`src/rtl/rob_wb_arbiter.sv`:
```
// rob_wb_arbiter: round-robin writeback arbiter feeding the ROB write ports.
// Ports: clk, rst_aL (sync, active-low), flush; req_valid/req_ready/req_addr/
// req_data per requester; registered wr_en/wr_addr/wr_data per ROB port;
// rr_ptr and grant_count are debug views.
module rob_wb_arbiter #(
    parameter  int N_REQ         = 4,
    parameter  int N_WRITE_PORTS = 2,
    parameter  int ENTRY_WIDTH   = 32,
    parameter  int N_ENTRIES     = 8,
    localparam int PTR_WIDTH     = $clog2(N_ENTRIES),
    localparam int REQ_IDX_WIDTH = $clog2(N_REQ),
    localparam int CNT_WIDTH     = $clog2(N_WRITE_PORTS + 1)
) (
    input  logic                                       clk,
    input  logic                                       rst_aL,
    input  logic                                       flush,
    input  logic [N_REQ-1:0]                           req_valid,
    output logic [N_REQ-1:0]                           req_ready,
    input  logic [N_REQ-1:0][PTR_WIDTH-1:0]            req_addr,
    input  logic [N_REQ-1:0][ENTRY_WIDTH-1:0]          req_data,
    output logic [N_WRITE_PORTS-1:0]                   wr_en,
    output logic [N_WRITE_PORTS-1:0][PTR_WIDTH-1:0]    wr_addr,
    output logic [N_WRITE_PORTS-1:0][ENTRY_WIDTH-1:0]  wr_data,
    output logic [REQ_IDX_WIDTH-1:0]                   rr_ptr,
    output logic [CNT_WIDTH-1:0]                       grant_count
);

    logic [N_WRITE_PORTS-1:0]                   wr_en_d, wr_en_q;
    logic [N_WRITE_PORTS-1:0][PTR_WIDTH-1:0]    wr_addr_d, wr_addr_q;
    logic [N_WRITE_PORTS-1:0][ENTRY_WIDTH-1:0]  wr_data_d, wr_data_q;
    logic [REQ_IDX_WIDTH-1:0]                   rr_ptr_d, rr_ptr_q;

    logic [N_WRITE_PORTS-1:0]                     port_vld;
    logic [N_WRITE_PORTS-1:0][REQ_IDX_WIDTH-1:0]  port_sel;
    logic [REQ_IDX_WIDTH-1:0]                     last_idx;
    int                                           cnt;
    int                                           idx;

    // Circular scan from rr_ptr; the k-th valid requester found binds port k.
    always_comb begin
        req_ready = '0;
        port_vld  = '0;
        port_sel  = '0;
        last_idx  = '0;
        cnt       = 0;
        idx       = 0;
        if (rst_aL && !flush) begin
            for (int j = 0; j < N_REQ; j++) begin
                idx = int'(rr_ptr_q) + j;
                if (idx >= N_REQ) idx = idx - N_REQ;
                if (req_valid[idx] && cnt < N_WRITE_PORTS) begin
                    req_ready[idx] = 1'b1;
                    port_vld[cnt]  = 1'b1;
                    port_sel[cnt]  = REQ_IDX_WIDTH'(idx);
                    last_idx       = REQ_IDX_WIDTH'(idx);
                    cnt            = cnt + 1;
                end
            end
        end
        grant_count = CNT_WIDTH'(cnt);
    end

    // Unbound ports keep their last addr/data; only wr_en drops.
    always_comb begin
        wr_en_d   = port_vld;
        wr_addr_d = wr_addr_q;
        wr_data_d = wr_data_q;
        rr_ptr_d  = rr_ptr_q;
        for (int k = 0; k < N_WRITE_PORTS; k++) begin
            if (port_vld[k]) begin
                wr_addr_d[k] = req_addr[port_sel[k]];
                wr_data_d[k] = req_data[port_sel[k]];
            end
        end
        // Explicit wrap so non-power-of-2 N_REQ still cycles correctly.
        if (cnt > 0) begin
            if (last_idx == REQ_IDX_WIDTH'(N_REQ - 1))
                rr_ptr_d = '0;
            else
                rr_ptr_d = last_idx + 1'b1;
        end
    end

    always_ff @(posedge clk) begin
        if (!rst_aL) begin
            wr_en_q   <= '0;
            wr_addr_q <= '0;
            wr_data_q <= '0;
            rr_ptr_q  <= '0;
        end else begin
            wr_en_q   <= wr_en_d;
            wr_addr_q <= wr_addr_d;
            wr_data_q <= wr_data_d;
            rr_ptr_q  <= rr_ptr_d;
        end
    end

    assign wr_en   = wr_en_q;
    assign wr_addr = wr_addr_q;
    assign wr_data = wr_data_q;
    assign rr_ptr  = rr_ptr_q;

endmodule

```
`config.mk`:
```
export PLATFORM = ihp-sg13g2
export DESIGN_NAME = rob_wb_arbiter
export DESIGN_NICKNAME = d
export VERILOG_FILES = /design/src/rtl/rob_wb_arbiter.sv
export SDC_FILE = /design/constraint.sdc
export NUM_CORES = 1
export LEC_CHECK = 0
export ABC_CLOCK_PERIOD_IN_PS = 1500
export BUFFER_PORTS_ARGS = -buffer_cell sg13g2_buf_2
export CORE_ASPECT_RATIO = 1.2
export CORE_UTILIZATION = 36
export CTS_CLUSTER_SIZE = 8
export DETAILED_ROUTE_END_ITERATION = 8
export PLACE_DENSITY = 0.61
export SETUP_SLACK_MARGIN = 0.02
export SYNTH_ARGS = -nofsm -noshare
export SYNTH_HDL_FRONTEND = slang
export SYNTH_SLANG_ARGS = --single-unit
```
`constraint.sdc`:
```
create_clock -name clk -period 1.5 [get_ports clk]
set_input_delay 0.3 -clock clk [delete_from_list [all_inputs] [get_ports clk]]
set_output_delay 0.3 -clock clk [all_outputs]
set_load 0.02 [all_outputs]
```
# Word-level counts from Yosys, hierarchy flattened
# Index checks and enable logic that the tools add are counted.
[classes]
n_addsub = 11
n_mul = 0
div_mod_pow = 0
magnitude_cmp = 24
n_eq_ne = 1
n_shift = 0
mux = 88
bitwise_logic = 6
n_reduce_logical = 12
[ops]
columns = ["cell", "n"]
rows = [
  ["$mux 32", 17],
  ["$ge 32x1->1 const B", 7],
  ["$lt 32x3->1 const B", 6],
  ["$bmux 32 s2", 2],
  ["$lt 32x4->1 const B", 4],
  ["$add 32x2->32 const B", 3],
  ["$mux 4", 14],
  ["$gt 32x1->1 const B", 1],
  ["$mux 2", 16],
  ["$mux 1", 18],
  ["$bmux 3 s2", 2],
  ["$bwmux 4", 3],
  ["$or 4x4->4", 3],
  ["$sub 3x3->4 const B", 3],
  ["$logic_and 1x1->1", 11],
  ["$ge 3x3->1 const B", 3],
  ["$bmux 1 s2", 4],
  ["$demux 1 s2", 4],
  ["$add 2x2->3 const B", 2],
  ["$demux 2 s1", 3],
  ["$lt 2x3->1 const B", 2],
  ["$mux 3", 2],
  ["$or 2x2->2", 2],
  ["$sub 2x3->4 const B", 1],
  ["7 further kinds", 9],
]
[word_totals]
reg_bits = 74
latchBits = 0
ramBits = 0
romBits = 0
input_bits = 147
out_inout_bits = 80
wordCells = 148
n_memories = 0

# Logic depth before layout (Yosys ltp)
# Gate-level depths: netlist of the first run.
[depth]
ltp_word = 25
mapped_depth = 10
ltp_nobuf = 5

# Worst setup path before layout of the first run
# OpenSTA, ideal clock, no wires.
[synth_timing]
path_type = "input-to-output"
startpoint = "input req_valid[2]"
endpoint = "output req_ready[0]"
arrival_ns = 1.077
required_time_ns = 1.200
setup_slack_ns = 0.123
stages = 7
n_path_buf = 4
path_cell_list = "buf_8 buf_8 inv_1 buf_2 buf_2 nor4_1 nor4_1"
[synth_between]
elab_chain_cells = 17
word_cells_on_any_way = 37
cone_classes = "add/sub (2); order compare (3); mux (26); bitwise (3); reduce/logical (3)"
[synth_rtl]
columns = ["item", "line_no", "text"]
rows = [
  ["start: declaration", "17", "input logic [N_REQ-1:0] req_valid,"],
  ["$bmux 1 s2", "51", "if (req_valid[idx] && cnt < N_WRITE_PORTS) begin"],
  ["$mux 1 (not written as such) (2 in series)", "51", ""],
  ["$mux 1", "51", ""],
  ["$mux 32", "47", "if (rst_aL && !flush) begin"],
  ["$lt 32x3->1", "51", ""],
  ["$logic_and 1x1->1", "51", ""],
  ["$mux 32", "51", ""],
  ["$mux 32", "47", ""],
  ["$lt 32x3->1", "51", ""],
  ["$logic_and 1x1->1", "51", ""],
  ["$mux 32", "51", ""],
  ["$mux 32", "47", ""],
  ["$lt 32x3->1", "51", ""],
  ["$logic_and 1x1->1", "51", ""],
  ["$mux 4 *", "51", ""],
  ["$mux 4 *", "47", ""],
  ["end: declaration", "18", "output logic [N_REQ-1:0] req_ready,"],
]
# Every way passes the cells marked *; elsewhere a longest branch is shown, timed or not. The select of a mux whose other input is x is not followed.

# Final worst setup path of the first run
[layout_timing]
startpoint = "register rr_ptr_q[0], in the netlist rr_ptr[0]"
endpoint = "output req_ready[2]"
[layout_between]
elab_chain_cells = 20
word_cells_on_any_way = 76
cone_classes = "add/sub (9); order compare (15); mux (42); bitwise (3); reduce/logical (7)"
[layout_rtl]
columns = ["item", "line_no", "text"]
rows = [
  ["start: declaration", "31", "logic [REQ_IDX_WIDTH-1:0] rr_ptr_d, rr_ptr_q;"],
  ["start signal: assignment", "94", "rr_ptr_q <= rr_ptr_d;"],
  ["$sub 2x3->4 or $ge 2x3->1 (tied branches)", "50", "if (idx >= N_REQ) idx = idx - N_REQ;"],
  ["$mux 32", "50", ""],
  ["$mux 32", "47", ""],
  ["$bmux 1 s2", "51", ""],
  ["$mux 1 (not written as such) (2 in series)", "51", ""],
  ["$mux 1", "51", ""],
  ["$mux 32", "47", ""],
  ["$lt 32x3->1", "51", ""],
  ["[... 3 more ...]", "n/a", ""],
  ["$lt 32x3->1", "51", ""],
  ["$logic_and 1x1->1", "51", ""],
  ["$mux 32", "51", ""],
  ["$mux 32", "47", ""],
  ["$lt 32x3->1", "51", ""],
  ["$logic_and 1x1->1", "51", ""],
  ["$mux 4 *", "51", ""],
  ["$mux 4 *", "47", ""],
]
# Marks and branches as above.

==> impl_metrics.tcl, run 1 <==
set metrics [dict create \
    status "finished, violations left" \
    violations "max-fanout violations" \
    power_density_nw_per_um2 431 \
    clk_latency_ps 320 \
    critPathMaxFanout 8 \
    rsz0062_at_grt "no" \
    max_freq_ghz 0.698 \
    fillers 2169 \
    grt_pass1_wl_um 58100 \
    remaining_drc_errors 0 \
    core_um2 33700 \
    n_antenna_cell 0 \
    cts_htree_levels 4 \
    clock_skew_ps 33.4 \
    cp.required_ps 1200 \
    gp_congestion 0.557 \
    worst_pin_slew_ps 247 \
    cts_sinks 74 \
    clk_path_buf_depth 2 \
    ir_worst_vdd_mv 7.55 \
    combPwrFrac_pct 24.8 \
    wl_per_cell_um 29.0 \
    synth.distinct_cells 32 \
    totalPowerFinal_mw 7.08 \
    whs_path_depth 3 \
    crit_type "reg2out" \
    wl_um 39400 \
    rows 53 \
    grt_pass1_vias 8131 \
    reg2regPathDepth 9 \
    switching_share_pct 25.4 \
    maxCapViolCount 0 \
    wl_metal4_um 2000 \
    seqPwrFrac_pct 41.7 \
    hold_class "in2reg" \
    well_tap_count 0 \
    area_delta_synth_final_pct 33.8 \
    synth_ff_type "dfrbpq_1" \
    syn_area_per_cell_um2 12.9 \
    multi_input_area_um2 6840 \
    cp-start-kind "flip-flop" \
    syn_inst 951 \
    io_pins 227 \
    p_int_mw 5.27 \
    switchingPower_mw 1.80 \
    p_clk_share_pct 33.5 \
    yosys_warnings 1 \
    ys_seq_area_share_pct 29.6 \
    clkTransAtPathRegs_ps 30 \
    finalHoldViolCount 0 \
    final_nets 1501 \
    hold_slack_ps 224 \
    port_buffers 226 \
    synth-seq-cells 74 \
    seq_area_um2 3630 \
    fin_crit_ps 1430 \
    maxSlewViolCount 0 \
    fanout_violations 1 \
    clock-root-buffer "buf_8" \
    overflow 0 \
    wl_metal2_um 19800 \
    power_leakage_nw 1160 \
    cts_hold_buf 0 \
    numCtsBuffers 17 \
    vias 8213 \
    cts_tree "done" \
    cp.arrival_ps 1130 \
    period_share_pct 95.5 \
    drtIter0Drc 506 \
    antenna_found_initial 0 \
    setup_viol 0 \
    wl_metal3_um 17600 \
    start_util_pct 36.4 \
    die_h_um 237 \
    maxSlewHeadroom_pct 90.1 \
    drive_above_1_share_pct 26.1 \
    die_w_um 204 \
    grt_max_degree 17 \
    syn_area_um2 12300 \
    ant_nets 0 \
    die-area_um2 48300 \
    worstSetupEndpointType "primary output" \
    grt.total_usage_pct 10.8 \
    hpwl_um 32600 \
    viasPerCell 6.05 \
    drtPass1Iterations 5 \
]
-- cells in the final DEF, fill, tap and decap left out, types with 2 or more instances in the layout --
master	count
buf_16	16
nand2_1	41
and2_1	43
nor4_2	2
tiehi	74
or4_1	3
nor2_2	2
a21o_1	44
nor2b_2	3
buf_1	96
a221oi_1	81
o21ai_1	142
nor3_1	3
a21oi_1	78
nor2b_1	42
buf_4	25
inv_1	87
dfrbpq_2	2
buf_2	269
nor2_1	76
a22oi_1	4
or2_1	2
nand2b_1	36
buf_8	29
or3_1	33
nand3_1	42
a21oi_2	3
dfrbpq_1	72
-- cell usage after synthesis (42+ instances only) --
cell type / count / area [µm²]
a221oi_1: 81 / 1180
a21oi_1: 79 / 717
nand2_1: 42 / 305
nor2_1: 76 / 552
o21ai_1: 142 / 1290
buf_2: 54 / 490
dfrbpq_1: 74 / 3630
a21o_1: 44 / 559
inv_1: 82 / 446
and2_1: 43 / 390
nand3_1: 42 / 381
nor2b_1: 42 / 381
-- kinds of logic (layout without fill, tap and decap cells) --
family,Yosys count,in the layout,synth area share [%]
compound gates,352,352,31.1
simple gates,331,331,24.0
buf+inv,190,524,14.9
flops,74,74,29.6
xor+xnor,2,2,0.237
other cells,1,74,0.0592
mux,1,1,0.148
-- state kept, by name, indices dropped and copies added (netlist names) --
register,count
wr_en,2
wr_data,64
wr_addr,6
rr_ptr,2
-- power groups by stage --
stage | registers, mW | logic, mW | clock network [mW]
after global routing | 2.96 | 1.90 | 2.52
after floorplan | 3.05 | 0.931 | 0
after global placement | 2.97 | 1.71 | 0
after CTS | 2.95 | 1.73 | 2.41
final | 2.95 | 1.75 | 2.37
after detailed placement | 2.98 | 1.72 | 0
-- what timing repair did --
| action | CTS | global route |
|---|---|---|
| resized for setup | 7 | 10 |
| pin swaps | 2 | 4 |
| setup buffers | 2 | 4 |
| endpoints found under the setup margin | 47 | 30 |
-- worst max-delay path, cell delays in order (launching register included) --
cell and delay [ps]:
dfrbpq_2 240, buf_1 130, inv_1 60, or4_1 210, and4_1 120, buf_8 90
-- routing by layer --
| layer | vias up | GRT usage (%) | part of all wire, % |
|---|---|---|---|
| Metal1 | 4112 | - | - |
| Metal2 | 3733 | 27.3 | 50 |
| Metal3 | 364 | 16.9 | 45 |
| Metal4 | 4 | 0.0944 | 5.1 |
| Metal5 | - | 0 | 0.030 |
-- area by class of cell --
type	count	area share [%]
multi-input combinational	686	41.7
timing repair buffer	418	25.4
sequential	74	22.1
clock buffer	17	4.57
tie	74	3.27
inverter	83	2.80
clock inverter	6	0.199
-- through the flow --
step	setup TNS, ps	cell area, µm²	setup WS (ps)	util (%)	cells
3_3_place_gp	-4310	15500	-137	46.0	1329
5_1_grt	0	16400	27.3	48.7	1358
3_5_place_dp	-5950	15500	-162	46.0	1329
2_1_floorplan	0	12800	123	-	1024
4_1_cts	0	16300	5.08	48.5	1354
6_report	0	16400	67.5	48.7	1358
-- path summary, 6_finish.rpt --
check / start / slack (ps) / to
min: req_addr[1] / 220 / wr_addr[1]$_SDFFE_PN0P_
min reg2reg: wr_data[17]$_SDFFE_PN0P_ / 280 / wr_data[17]$_SDFFE_PN0P_
max: rr_ptr[0]$_SDFFE_PN0N_ / 70 / req_ready[2]
max reg2reg: rr_ptr[1]$_SDFFE_PN0N_ / 100 / wr_data[53]$_SDFFE_PN0P_
(Power assumes the default switching activity.)
==> inputs of run 2 (changes only) <==
--- a/config.mk
+++ b/config.mk
@@ -7,11 +7,13 @@
 export LEC_CHECK = 0
 export ABC_CLOCK_PERIOD_IN_PS = 1500
 export BUFFER_PORTS_ARGS = -buffer_cell sg13g2_buf_2
+export CELL_PAD_IN_SITES_DETAIL_PLACEMENT = 0
+export CELL_PAD_IN_SITES_GLOBAL_PLACEMENT = 2
 export CORE_ASPECT_RATIO = 1.2
-export CORE_UTILIZATION = 36
+export CORE_UTILIZATION = 32
 export CTS_CLUSTER_SIZE = 8
 export DETAILED_ROUTE_END_ITERATION = 8
-export PLACE_DENSITY = 0.61
+export PLACE_DENSITY = 0.85
 export SETUP_SLACK_MARGIN = 0.02
 export SYNTH_ARGS = -nofsm -noshare
 export SYNTH_HDL_FRONTEND = slang
==> run 2 against run 1 <==
  * Largest power group unchanged
  * Sequential power barely moved
  * Flip-flop and latch count did not move
  * Critical path depth rose by 2
  * The flow still finishes with violations (max-fanout violations)
  * Routed wire length rose by 3.8%
  * Cell area rose by 2.3%
  * Clock skew fell by 27 ps
  * Global-route usage fell by 0.83 points
  * Critical endpoint is now req_ready[3]
  * Cell count rose by 0.88%
  * First-iteration DRC count rose by 7.9%
==> impl_metrics.tcl, run 2 (synthesis results as in run 1) <==
set metrics [dict create \
    rsz0062_at_grt "yes" \
    worst_slack_ps 37.2 \
    crit_type "reg2out" \
    power_density_nw_per_um2 425 \
    port_buffers 226 \
    final_util_pct 44.5 \
    power_leakage_nw 1390 \
    clock_skew_ps 6.06 \
    setup_viol 0 \
    rows 56 \
    p_clk_share_pct 33.1 \
    vias 8108 \
    status "finished, violations left" \
    switching_share_pct 25.4 \
    drtIter0Drc 546 \
    n_antenna_cell 0 \
    start_util_pct 32.5 \
    die_h_um 249 \
    fanout_violations 1 \
    pre_cts_ws_ps -120 \
    combPwrFrac_pct 25.5 \
    die-area_um2 53300 \
    maxCapViolCount 0 \
    clk_latency_ps 300 \
    clock-root-buffer "buf_8" \
    ant_nets 0 \
    worst_pin_slew_ps 217 \
    ir_worst_vdd_mv 9.48 \
    antenna_found_initial 0 \
    r2r_slack_ps 80 \
    wl_um 40800 \
    viasPerCell 5.92 \
    final_nets 1513 \
    critPathMaxFanout 5 \
    grt_pass1_wl_um 59800 \
    maxSlewHeadroom_pct 91.3 \
    wl_per_cell_um 29.8 \
    grt_max_degree 17 \
    max_freq_ghz 0.684 \
    cts_tree "done" \
    violations "max-fanout violations" \
    numCtsBuffers 17 \
    reg2regPathDepth 10 \
    remaining_drc_errors 0 \
    overflow 0 \
    core_um2 37700 \
    whs_path_depth 3 \
    p_int_mw 5.32 \
    final_common_cell "buf_2" \
    gp_congestion 0.544 \
    fin_crit_ps 1460 \
    cts_sinks 74 \
    grt_pass1_vias 8324 \
    cts_htree_levels 4 \
    maxSlewViolCount 0 \
    cp-start-kind "flip-flop" \
    largest_register_ffs 64 \
    switchingPower_mw 1.81 \
    hpwl_um 34100 \
    area_delta_synth_final_pct 36.8 \
    drive_above_1_share_pct 27.7 \
    clkTransAtPathRegs_ps 30 \
    layout_common_cells "273 x buf_2, 142 x o21ai_1, 90 x buf_1" \
    seqPwrFrac_pct 41.4 \
    cts_hold_buf 0 \
    cp.required_ps 1200 \
    worstSetupEndpointType "primary output" \
    grt.total_usage_pct 9.94 \
    finalHoldViolCount 0 \
    die_w_um 214 \
    well_tap_count 0 \
    hold_class "in2reg" \
    period_share_pct 97.5 \
    clk_path_buf_depth 2 \
    cp.arrival_ps 1160 \
    io_pins 227 \
    drtPass1Iterations 5 \
]
==> run 2: cell types whose count changed in the layout (fill, tap and decap cells not counted), sizes merged <==
| cell | delta |
|---|---|
| buf | +12 |
==> run 2: what timing repair did <==
| action | in CTS | in global routing |
|---|---|---|
| gates resized for setup | 9 | 16 |
| setup buffers | 2 | 13 |
| endpoints found under the setup margin | 27 | 15 |
| pin swaps | 2 | 8 |
| hold endpoints to repair | 0 | 0 |
==> run 2: final timing paths <==
check,startpoint,to
worst min-delay path,req_addr[1],wr_addr[1]$_SDFFE_PN0P_
worst max register to register,rr_ptr[1]$_SDFFE_PN0N_,wr_data[52]$_SDFFE_PN0P_
worst min register to register,wr_data[9]$_SDFFE_PN0P_,wr_data[9]$_SDFFE_PN0P_
worst max-delay path,rr_ptr[0]$_SDFFE_PN0N_,req_ready[3]
==> run 2: cell type report <==
cell class,instances,area (µm²)
timing repair buffer,430,4490
sequential,74,3630
clock inverter,6,32.7
tie,74,537
clock buffer,17,749
inverter,83,457
multi-input combinational,686,6880
fill,2486,20900
==> run 2: critical path: stages, from the launching register on <==
cell,delay (ps)
dfrbpq_2,210
buf_8,80
nor2b_2,50
buf_2,90
o21ai_1,120
a21oi_2,90
nor3_2,100
buf_2,120
==> run 2: power by group through the flow <==
stage / Clock [mW] / Combinational, mW / Sequential [mW]
global route: 2.48 / 1.98 / 2.96
floorplan: 0 / 0.931 / 3.05
detailed placement: 0 / 1.77 / 2.98
finish: 2.36 / 1.82 / 2.95
CTS: 2.40 / 1.79 / 2.95
global placement: 0 / 1.76 / 2.97
==> run 2: per-stage QoR <==
step | hold slack [ps] | power (mW) | TNS [ps] | std cells | area, µm²
floorplan | 321 | 3.98 | 0 | 1024 | 12800
global placement | 271 | 4.74 | -3250 | 1331 | 15700
detailed placement | 278 | 4.74 | -3540 | 1333 | 15800
CTS | 210 | 7.14 | 0 | 1358 | 16600
global route | 243 | 7.43 | -49.1 | 1370 | 16800
finish | 223 | 7.13 | 0 | 1370 | 16800
==> run 2: routing by layer <==
metal / routed length, µm / up-vias / part of all wire [%] / global-route usage (%)
Metal1: - / 4139 / - / -
Metal2: 21100 / 3741 / 52 / 24.3
Metal3: 18300 / 226 / 45 / 16.1
Metal4: 1430 / 2 / 3.5 / 0.148
Metal5: 3 / - / 0.0073 / 0
==> inputs of run 3 (changes only) <==
--- a/config.mk
+++ b/config.mk
@@ -14,6 +14,7 @@
 export CTS_CLUSTER_SIZE = 8
 export DETAILED_ROUTE_END_ITERATION = 8
 export PLACE_DENSITY = 0.85
+export REMOVE_ABC_BUFFERS = 1
 export SETUP_SLACK_MARGIN = 0.02
 export SYNTH_ARGS = -nofsm -noshare
 export SYNTH_HDL_FRONTEND = slang
==> run 3 against run 2 <==
  * The run still ends with max-fanout violations unresolved
  * Global-route usage hardly changed
  * Clock skew increased by 4.3 ps
  * Worst setup slack improved by 46 ps
  * Cell area shrank 0.91%
  * Cell count down 0.15%
  * Count of clock-buffer cells in the layout is the same
  * Clock power about the same
  * Routed wire length rose by 0.12%
  * First-iteration DRC count increased by 6.0%
  * Critical path depth did not move
  * Largest cell class unchanged
  * Largest power group unchanged
  * Highest routed layer is now Metal4
==> impl_metrics.tcl, run 3 (synthesis results as in run 1) <==
set metrics [dict create \
    ir_worst_vdd_mv 6.10 \
    violations "max-fanout violations" \
    viasPerCell 5.84 \
    p_int_mw 5.30 \
    die_h_um 249 \
    critPathMaxFanout 8 \
    worst_pin_slew_ps 393 \
    cp-start-kind "primary input" \
    status "finished, violations left" \
    io_pins 227 \
    p_clk_share_pct 33.4 \
    setup_viol 0 \
    maxSlewHeadroom_pct 84.3 \
    port_buffers 226 \
    finalHoldViolCount 0 \
    worstSetupEndpointType "primary output" \
    clock_skew_ps 10.4 \
    clkTransAtPathRegs_ps 30 \
    totalPowerFinal_mw 7.11 \
    drtIter0Drc 579 \
    whs_path_depth 3 \
    wl_metal4_um 1050 \
    place_area_um2 15700 \
    drtPass1Iterations 4 \
    grtUsagemetal4_pct 0.0988 \
    hold_class "in2reg" \
    max_stage_delay_ps 180 \
    wl_metal3_um 18200 \
    seqPwrFrac_pct 41.5 \
    final_cells 1368 \
    maxCapViolCount 0 \
    cp.arrival_ps 1120 \
    crit_top_cell "buf_2" \
    antenna_found_initial 0 \
    worst_slack_ps 83.0 \
    max_freq_ghz 0.706 \
    stdcell_area_um2 16600 \
    period_share_pct 94.5 \
    power_density_nw_per_um2 428 \
    reg2regPathDepth 10 \
    slowest_stage "a21o_2" \
    overflow 0 \
    clock-root-buffer "buf_8" \
    switchingPower_mw 1.81 \
    cts_tree "done" \
    vias 7992 \
    maxSlewViolCount 0 \
    power_leakage_nw 1400 \
    hold_slack_ps 204 \
    path_cells "buf_2 > buf_2 > nor2_2 > a21o_2 > buf_1 > a21oi_1 > buf_2" \
    grt_use_metal2_pct 24.6 \
    final_common_cell "buf_2" \
    numCtsBuffers 17 \
    rows 56 \
    n_antenna_cell 0 \
    fanout_violations 1 \
    start_util_pct 32.5 \
    cts_htree_levels 4 \
    fillers 2442 \
    die_w_um 214 \
    layout_common_cells "266 x buf_2, 142 x o21ai_1, 101 x buf_1" \
    dp.cells 1337 \
    crit_type "in2out" \
    final_nets 1511 \
    grt_max_degree 17 \
    wl_per_cell_um 29.9 \
    remaining_drc_errors 0 \
    multi_input_area_um2 6830 \
    combPwrFrac_pct 25.1 \
    drive_above_1_share_pct 26.2 \
    clk_path_buf_depth 2 \
    hpwl_um 34300 \
    die-area_um2 53300 \
    grt_pass1_vias 8169 \
    well_tap_count 0 \
    clk_latency_ps 300 \
    largest_register_ffs 64 \
    metal3_usage_pct 16.0 \
    busiest_layer "Metal2" \
    pre_cts_ws_ps -132 \
    gp_congestion 0.526 \
    seq_area_um2 3630 \
    cts_sinks 74 \
    wl_metal2_um 21600 \
    ant_nets 0 \
    core_um2 37700 \
    grt.total_usage_pct 9.99 \
    grt_pass1_wl_um 59500 \
    area_delta_synth_final_pct 35.5 \
    fin_crit_ps 1420 \
    wl_um 40900 \
    switching_share_pct 25.5 \
    rsz0062_at_grt "yes" \
    cp.required_ps 1200 \
]
## run 3: cell types whose count changed in the layout (fill, tap and decap cells not counted), sizes merged
cell  before  now
buf      447  445
## run 3: worst max-delay path, delay by kind of cell
kind / cells / cell delay [ps]
AOI/OAI and AO/OA: 2 / 250
and+or+nand+nor: 1 / 80
buffers and inverters: 4 / 490
## run 3: per-stage QoR
step           utilization, %  setup TNS [ps]
5_1_grt                  44.1           -15.4
3_3_place_gp             41.7           -2810
6_report                 44.1               0
2_1_floorplan               -         -115170
4_1_cts                  43.8               0
3_5_place_dp             41.7           -3030
## run 3: power by group through the flow
stage / Clock (mW) / Sequential, mW / Combinational, mW
after CTS: 2.41 / 2.96 / 1.76
after detailed placement: 0 / 2.98 / 1.75
after global routing: 2.50 / 2.97 / 1.95
after global placement: 0 / 2.98 / 1.74
after floorplan: 0 / 3.06 / 0.719
final: 2.37 / 2.95 / 1.78
## run 3: worst paths after layout
kind / start / to / slack (ps)
worst max-delay path: req_valid[3] / grant_count[0] / 80
worst min-delay path: rst_aL / rr_ptr[0]$_SDFFE_PN0N_ / 200
worst max register to register: rr_ptr[0]$_SDFFE_PN0N_ / wr_data[31]$_SDFFE_PN0P_ / 90
worst min register to register: wr_data[21]$_SDFFE_PN0P_ / wr_data[21]$_SDFFE_PN0P_ / 280
## run 3: final cells by class
| type | instances | area share (%) |
|---|---|---|
| Tie cell | 74 | 3.23 |
| Clock buffer | 17 | 4.51 |
| Inverter | 83 | 2.76 |
| Clock inverter | 6 | 0.196 |
| Sequential cell | 74 | 21.8 |
| Multi-Input combinational cell | 686 | 41.1 |
| Timing Repair Buffer | 428 | 26.4 |
## run 3: routing by layer
layer / up-vias / share of wire, %
Metal5: - / 0
Metal2: 3657 / 53
Metal3: 195 / 45
Metal1: 4140 / -
Metal4: 0 / 2.6
## run 3: repair_timing
item / in CTS / in global routing
endpoints found under the setup margin: 29 / 31
gates resized for setup: 5 / 9
setup buffers: 1 / 7
pin swaps: 0 / 8
endpoints found under the hold margin: 0 / 0
hold buffers: 0 / 0
